## src/rtl/dec_pkg.sv

```systemverilog
// Shared types and elaboration helpers for the decoder pointer sequencer.
//   seq_state_t       : sequencer FSM states
//   min_ptr_width()   : smallest pointer width able to address dec_w channels
//   ptr_width_ok()    : true when a ptr_w-bit pointer covers dec_w channels
package dec_pkg;

   typedef enum logic {
      IDLE  = 1'b0,
      ISSUE = 1'b1
   } seq_state_t;

   // Smallest pointer width for dec_w channels (at least one bit).
   function automatic int unsigned min_ptr_width(input int unsigned dec_w);
      return (dec_w <= 1) ? 1 : $clog2(dec_w);
   endfunction

   // Pointer range check: 2**ptr_w >= dec_w.
   function automatic bit ptr_width_ok(input int unsigned ptr_w, input int unsigned dec_w);
      return ptr_w >= min_ptr_width(dec_w);
   endfunction

endpackage

```

## src/rtl/dec_find_next.sv

```systemverilog
// Combinational search for the lowest set mask bit at or above a start index.
//   mask     in  DEC_BIT_WIDTH  candidate channels
//   from_idx in  PTR_BIT_WIDTH  search start index
//   incl     in  1              1: include from_idx itself, 0: strictly above it
//   found    out 1              a candidate exists
//   idx      out PTR_BIT_WIDTH  lowest qualifying index (0 when none found)
module dec_find_next #(
   parameter int unsigned PTR_BIT_WIDTH = 3,
   parameter int unsigned DEC_BIT_WIDTH = 8
) (
   input  logic [DEC_BIT_WIDTH-1:0] mask,
   input  logic [PTR_BIT_WIDTH-1:0] from_idx,
   input  logic                     incl,
   output logic                     found,
   output logic [PTR_BIT_WIDTH-1:0] idx
);

   logic [31:0] from_ext;

   assign from_ext = 32'(from_idx);

   // Scan from the top down so the last hit is the lowest qualifying index.
   always_comb begin
      found = 1'b0;
      idx   = '0;
      for (int unsigned i = DEC_BIT_WIDTH; i > 0; i--) begin
         if (mask[i-1] && ((32'(i-1) > from_ext) || (incl && (32'(i-1) == from_ext)))) begin
            found = 1'b1;
            idx   = PTR_BIT_WIDTH'(i-1);
         end
      end
   end

endmodule

```

## src/rtl/dec_ptr_sequencer.sv

```systemverilog
// Pointer source for the one-hot / one-to-N decoders: walks the channels
// enabled in a captured mask, lowest first, with a VALID/READY handshake.
//   clk, rst_n  clock (rising edge), async active-low reset
//   start       pulse: capture mask/cont and begin a scan (ignored while busy)
//   stop        pulse: end the scan at the next handshake
//   cont        wrap-around scanning, sampled with start
//   mask        channel enables, sampled with start
//   ready       consumer accepts ptr when valid & ready
//   ptr         current channel index (registered)
//   valid       ptr valid (registered)
//   busy        scan in progress; identical to valid
//   done        one-cycle pulse when a pass over the enabled channels completes
module dec_ptr_sequencer
   import dec_pkg::*;
#(
   parameter int unsigned PTR_BIT_WIDTH = 3,
   parameter int unsigned DEC_BIT_WIDTH = 8
) (
   input  logic                     clk,
   input  logic                     rst_n,
   input  logic                     start,
   input  logic                     stop,
   input  logic                     cont,
   input  logic [DEC_BIT_WIDTH-1:0] mask,
   input  logic                     ready,
   output logic [PTR_BIT_WIDTH-1:0] ptr,
   output logic                     valid,
   output logic                     busy,
   output logic                     done
);

   if (!ptr_width_ok(PTR_BIT_WIDTH, DEC_BIT_WIDTH)) begin : g_width_check
      $error("dec_ptr_sequencer: PTR_BIT_WIDTH cannot address DEC_BIT_WIDTH channels");
   end

   seq_state_t               state_q, state_d;
   logic [PTR_BIT_WIDTH-1:0] ptr_q, ptr_d;
   logic [DEC_BIT_WIDTH-1:0] mask_q, mask_d;
   logic                     cont_q, cont_d;
   logic                     stop_q, stop_d;
   logic                     done_q, done_d;

   logic [DEC_BIT_WIDTH-1:0] first_src;
   logic                     first_found, next_found;
   logic [PTR_BIT_WIDTH-1:0] first_idx, next_idx;

   // Launch searches the live mask; wrap-around searches the captured one.
   assign first_src = (state_q == IDLE) ? mask : mask_q;

   dec_find_next #(
      .PTR_BIT_WIDTH (PTR_BIT_WIDTH),
      .DEC_BIT_WIDTH (DEC_BIT_WIDTH)
   ) u_find_first (
      .mask     (first_src),
      .from_idx ('0),
      .incl     (1'b1),
      .found    (first_found),
      .idx      (first_idx)
   );

   dec_find_next #(
      .PTR_BIT_WIDTH (PTR_BIT_WIDTH),
      .DEC_BIT_WIDTH (DEC_BIT_WIDTH)
   ) u_find_next (
      .mask     (mask_q),
      .from_idx (ptr_q),
      .incl     (1'b0),
      .found    (next_found),
      .idx      (next_idx)
   );

   // State and output registers.
   always_ff @(posedge clk or negedge rst_n) begin
      if (!rst_n) begin
         state_q <= IDLE;
         ptr_q   <= '0;
         mask_q  <= '0;
         cont_q  <= 1'b0;
         stop_q  <= 1'b0;
         done_q  <= 1'b0;
      end else begin
         state_q <= state_d;
         ptr_q   <= ptr_d;
         mask_q  <= mask_d;
         cont_q  <= cont_d;
         stop_q  <= stop_d;
         done_q  <= done_d;
      end
   end

   // Next-state and output logic.
   always_comb begin
      state_d = state_q;
      ptr_d   = ptr_q;
      mask_d  = mask_q;
      cont_d  = cont_q;
      stop_d  = stop_q;
      done_d  = 1'b0;

      unique case (state_q)
         IDLE: begin
            // A simultaneous stop cancels the launch.
            if (start && !stop) begin
               mask_d = mask;
               cont_d = cont;
               stop_d = 1'b0;
               if (first_found) begin
                  state_d = ISSUE;
                  ptr_d   = first_idx;
               end else begin
                  done_d = 1'b1;
               end
            end
         end

         ISSUE: begin
            if (ready) begin
               if (stop_q || stop) begin
                  // Graceful stop: end on this handshake without a done pulse.
                  state_d = IDLE;
                  stop_d  = 1'b0;
               end else if (next_found) begin
                  ptr_d = next_idx;
               end else begin
                  done_d = 1'b1;
                  if (cont_q) begin
                     ptr_d = first_idx;
                  end else begin
                     state_d = IDLE;
                  end
               end
            end else if (stop) begin
               stop_d = 1'b1;
            end
         end

         default: state_d = IDLE;
      endcase
   end

   assign ptr   = ptr_q;
   assign valid = (state_q == ISSUE);
   assign busy  = (state_q == ISSUE);
   assign done  = done_q;

endmodule

```

## config.mk

```make
export PLATFORM = ihp-sg13g2
export DESIGN_NAME = dec_ptr_sequencer
export DESIGN_NICKNAME = d
export VERILOG_FILES = /design/src/rtl/dec_pkg.sv /design/src/rtl/dec_find_next.sv /design/src/rtl/dec_ptr_sequencer.sv
export SDC_FILE = /design/constraint.sdc
export NUM_CORES = 1
export LEC_CHECK = 0
export ABC_AREA = 1
export BUFFER_PORTS_ARGS = -buffer_cell sg13g2_buf_2
export CAP_MARGIN = 15
export CORE_UTILIZATION = 30
export CTS_CLUSTER_DIAMETER = 100
export DETAILED_ROUTE_END_ITERATION = 12
export PLACE_DENSITY_LB_ADDON = 0.08
export SYNTH_ARGS = -nofsm -noshare
export SYNTH_HDL_FRONTEND = slang
export SYNTH_SLANG_ARGS = --single-unit
```

## constraint.sdc

```tcl
create_clock -name clk -period 2.15 [get_ports clk]
set_input_delay 0.215 -clock clk [delete_from_list [all_inputs] [get_ports clk]]
set_output_delay 0.215 -clock clk [all_outputs]
set_load 0.01 [all_outputs]
```

Word level (Yosys, flattened, before mapping)
Cells that the tools add are included.
{"block": "totals", "input_bits": 14, "regBits": 15}
{"block": "op_classes", "n_eq_ne": 7, "n_reduce_logical": 13, "magnitude_cmp": 7, "bitwise_logic": 1, "mux": 56}
{"cell": "2-to-1 mux 3 bit", "count": 21}
{"cell": "2-to-1 mux 1 bit", "count": 30}
{"cell": "> comparator 3 bit (first input constant)", "count": 4}
{"cell": "logical AND 1 bit", "count": 8}
{"cell": "2-to-1 mux 8 bit", "count": 1}
{"cell": "> comparator 2 x 3 -> 1 bit (first input constant)", "count": 2}
{"cell": "!= test 2 bit (second input constant)", "count": 3}
{"cell": "one-hot mux 1 bit (2 select lines)", "count": 3}
{"cell": "one-hot mux 3 bit (2 select lines)", "count": 1}
{"cell": "AND reduction 5 bit", "count": 1}
{"cell": "> comparator 1 x 3 -> 1 bit (first input constant)", "count": 1}
{"cell": "!= test 3 x 1 -> 1 bit (second input constant)", "count": 1}
{"cell": "!= test 3 x 2 -> 1 bit (second input constant)", "count": 1}
{"cell": "!= test 3 bit (second input constant)", "count": 1}
{"cell": "AND reduction 3 bit", "count": 1}
{"cell": "!= test 2 x 1 -> 1 bit (second input constant)", "count": 1}
{"cell": "AND reduction 2 bit", "count": 1}
{"cell": "zero test 1 bit", "count": 1}
{"cell": "logical OR 1 bit", "count": 1}
{"cell": "NOT 1 bit", "count": 1}

Longest topological paths before layout
{"block": "logic_depth", "depth_word": 14, "depth_mapped": 13}

Modules after synthesis
From an unflattened synthesis, not the netlist that was laid out.
{"block": "hier_totals", "cells_unflattened": 178, "area_unflattened_um2": 2095.6}
{"mod": "dec_ptr_sequencer", "n_inst": 1, "cells_each": 102, "area_each_um2": 1413.4}
{"mod": "dec_find_next", "n_inst": 2, "cells_each": 38, "area_each_um2": 341.1}

Least setup slack after synthesis
Ideal clock, no wire load.
{"block": "synth_timing", "path_kind": "reg-to-reg", "from": "reg state_q (netlist: busy)", "to": "reg ptr_q[1] (netlist: ptr[1])", "t_arrival_ns": 0.983, "setup_time_ns": 0.117, "required_ns": 2.033, "setup_slack_ns": 1.050, "path_stages_with_launch": 11, "path_cell_list": "dfrbpq_1 > inv_2 > o21ai_1 > nand2_1 > nor2_2 > nand2_1 > nand2b_1 > nand2_1 > nand2_1 > nand2_1 > nand2_1"}
{"block": "synth_between", "elab_chain_len": 14, "word_cells_on_any_way": 31, "cone_classes": "eq/ne: 5; mux: 24; bitwise: 1; reduce/logical: 1"}
{"item": "start: declaration", "line_no": "dec_ptr_sequencer.sv:36", "source": "seq_state_t state_q, state_d;"}
{"item": "start signal: assignment", "line_no": "dec_ptr_sequencer.sv:82", "source": "state_q <= state_d;"}
{"item": "2-to-1 mux 8 bit", "line_no": "dec_ptr_sequencer.sv:48", "source": "assign first_src = (state_q == IDLE) ? mask : mask_q;"}
{"item": "2-to-1 mux 3 bit (8 in series)", "line_no": "dec_find_next.sv:27", "source": "if (mask[i-1] && ((32'(i-1) > from_ext) || (incl && (32'(i-1) == from_ext)))) begin"}
{"item": "2-to-1 mux 3 bit", "line_no": "dec_ptr_sequencer.sv:126", "source": "if (cont_q) begin"}
{"item": "2-to-1 mux 3 bit", "line_no": "dec_ptr_sequencer.sv:122", "source": "end else if (next_found) begin"}
{"item": "2-to-1 mux 3 bit", "line_no": "dec_ptr_sequencer.sv:118", "source": "if (stop_q || stop) begin"}
{"item": "2-to-1 mux 3 bit", "line_no": "dec_ptr_sequencer.sv:117", "source": "if (ready) begin"}
{"item": "one-hot mux 3 bit (2 select lines)", "line_no": "dec_ptr_sequencer.sv:100", "source": "unique case (state_q)"}
{"item": "end signal: assignment", "line_no": "dec_ptr_sequencer.sv:83", "source": "ptr_q <= ptr_d;"}
{"item": "end: declaration", "line_no": "dec_ptr_sequencer.sv:37", "source": "logic [PTR_BIT_WIDTH-1:0] ptr_q, ptr_d;"}
Parallel ways exist; a longest one is shown, timed or not. The select of a mux whose other input is x is not followed.
A chain may end at the register's enable or synchronous reset.

Worst setup path in the final report
{"block": "layout_timing", "from": "reg state_q (netlist: busy)", "to": "reg ptr_q[0] (netlist: ptr[0])"}
The elaborated chain is that of the path after synthesis.

==> results.yml <==
worst_setup_path:
  crit_top_cell: "nand2_1"
  r2r_slack_ps: 710
  crit_fanout: 8
  worstReg2RegEnd: "ptr[0]$_DFFE_PN0P_"
  path_cells: "buf_1 -> inv_2 -> buf_1 -> o21ai_1 -> nand2_1 -> nor2_2 -> nand2_1 -> nand2b_1 -> nand2_1 -> nand2_1 -> nand2_1 -> nand2_1"
  worstReg2RegStart: "busy$_DFF_PN0_"
  start_kind: "flop"
  end_kind: "flop"
  worstPathRequired_ps: 2210
  path_class: "flop to flop"
  cp_slowest_stage_delay_ps: 200
  crit_slowest_cell: "dfrbpq_1"
  critPathLaunch: "busy$_DFF_PN0_"
  r2r_cells: 12
  crit_arrival_ps: 1500
hold_path:
  worst_hold_path_type: "primary input to flop"
  worstHoldStart: "mask[1]"
  worstHoldPathCells: 3
  min_to: "mask_q[1]$_DFFE_PN0P_"
sta:
  rsz0062_at_grt: "false"
  worst_slew_pin_slew_ps: 241
  drv_slew: 0
  finalSetupViolations: 0
  period_needed_ps: 1440
  hold_slack_ps: 216
  hold_viol: 0
  setup-tns-final_ps: 0
  fin_crit_sh_pct: 67.1
  fin_skew_ps: 6.79
  fmax_mhz: 693
  drv_fanout: 0
  slew_headroom_pct: 90.4
clock_network:
  cts_setup_buffers: 0
  cts_root_buf: "buf_4"
  cts_buffers: 5
  ctsLongestPathBuffers: 2
  clkSinkCount: 15
  cts.clk_slew.worst_paths_ps: 40
  cts_resized: 0
  clk_latency_ps: 180
  cts_max_level: 2
  cts_hold_buf: 0
  cts_tree: "built"
die:
  die_y_um: 112
  die_area_mm2: 0.0126
  die_w_um: 112
  start_util_pct: 30.8
  taps: 0
  fp.coreArea_mm2: 0.00581
  rows: 20
  ios: 20
routing:
  metal2_length_mm: 1.88
  routed_wl_mm: 3.53
  dr.pass1.iters: 4
  dr.first_iter.drc_count: 29
  viasPerCell: 5.55
  num_vias: 943
  wl_metal4_um: 50
  remaining_drc_errors: 0
  ant_nets: 0
  metal3_length_mm: 1.61
  wl_per_cell_um: 20.8
power:
  p_leak_uw: 0.239
  vdd_drop_max_uv: 4490
  power.density_mw_per_mm2: 582
layout:
  final_common_cell: "nand2_1"
  fin_nets: 185
  syn_to_final_growth_pct: 13.0
  mostFrequentLayoutCells: "nand2_1 (53), buf_2 (19), inv_1 (17), o21ai_1 (15), dfrbpq_1 (15)"
  num_antenna_cells: 0
  drive_gt1_share_pct: 17.1
  fin_util_pct: 34.8
place:
  dp_hpwl_mm: 2.81
  gp_congestion: 0.468
  io_buffers: 19
global_route:
  first_global_vias: 965
  grt_pass1_wl_mm: 5.89
  grt_max_degree: 9
  overflow: 0
  use_metal2_pct: 10.9
  grt_antenna_before_repair: 0
  grt-busiest-layer: "Metal2"
  grt_usage_pct: 4.41
  gr-usage-metal3_pct: 7.14
  grtUsagemetal4_pct: 0
flow_run:
  cap_violations: 0
yosys:
  yosysWarnings: 1
  synth-seq-area-share_pct: 41.2
  netlist_area_mm2: 0.00179
  syn_inst: 143
  synthDistinctLibCells: 18
  synth.largest_area_cell: "dfrbpq_1"
  ys_ff_latch: 15
  netlist_top_cells_area: "dfrbpq_1 (41%), nand2_1 (22%), o21ai_1 (7.6%)"
  synth_top_cell_area_share_pct: 41.2
  syn_nets: 157
  syn_area_per_cell_um2: 12.5
status:
  outcome: "complete, no violations"
-- sequential cells by signal (all words and copies together), names as in the netlist --
signal	count
done	1
cont_q	1
ptr	3
mask_q	8
stop_q	1
busy	1
-- report_power, final --
group          internal (uW)  total [uW]  switching [uW]
sequential               529         596            66.9
combinational            165         424             259
clock                   86.5         156            68.9
-- critical path, delay by kind of cell (launching register included) --
| family | cells | cell delay, ps |
|---|---|---|
| and+or+nand+nor | 8 | 590 |
| DFF | 1 | 200 |
| buffers and inverters | 3 | 390 |
| AOI/OAI and AO/OA | 1 | 140 |
-- synth_stat cells (all sizes together) --
cell and instances:
nand3 6, nor3 1, nand3b 2, buf 4, nor2 11, nand2b 3, mux2 2, nand4 1
dfrbpq 15, o21ai 15, nand2 55, nor4 1, inv 17, a21oi 10
-- cells by family after synthesis --
group	synth area share, %
muxes	2.03
and+or+nand+nor	35.4
buffers and inverters	8.74
AOI/OAI and AO/OA	12.7
DFF	41.2
-- how the worst max path moves through the flow --
stage | depth (start not counted) | endpoint
3_3_place_gp | 12 | ptr[1]$_DFFE_PN0P_
5_1_grt | 12 | ptr[2]$_DFFE_PN0P_
6_report | 12 | ptr[0]$_DFFE_PN0P_
2_1_floorplan | 10 | ptr[1]$_DFFE_PN0P_
4_1_cts | 12 | ptr[0]$_DFFE_PN0P_
3_5_place_dp | 12 | ptr[0]$_DFFE_PN0P_
-- metrics by stage --
stage	worst slack [ps]	area, um^2	std cells	total power (uW)
floorplan	1050	1790	143	910
global placement	750	1940	164	1030
detailed placement	731	1940	164	1020
CTS	696	2020	170	1190
global route	505	2020	170	1280
finish	707	2020	170	1180
-- metal layers --
layer | vias to the layer above | share of wire [%]
Metal5 | - | 0
Metal4 | 0 | 1.4
Metal3 | 11 | 45
Metal2 | 413 | 53
Metal1 | 519 | -
-- cell type report --
class	instances	area, um^2
fill	418	3790
clock buffer	5	72.6
inverter	17	94.3
clock inverter	1	5.44
timing repair buffer	25	216
multi-input combinational	107	894
sequential	15	735
(Power assumes the default switching activity.)
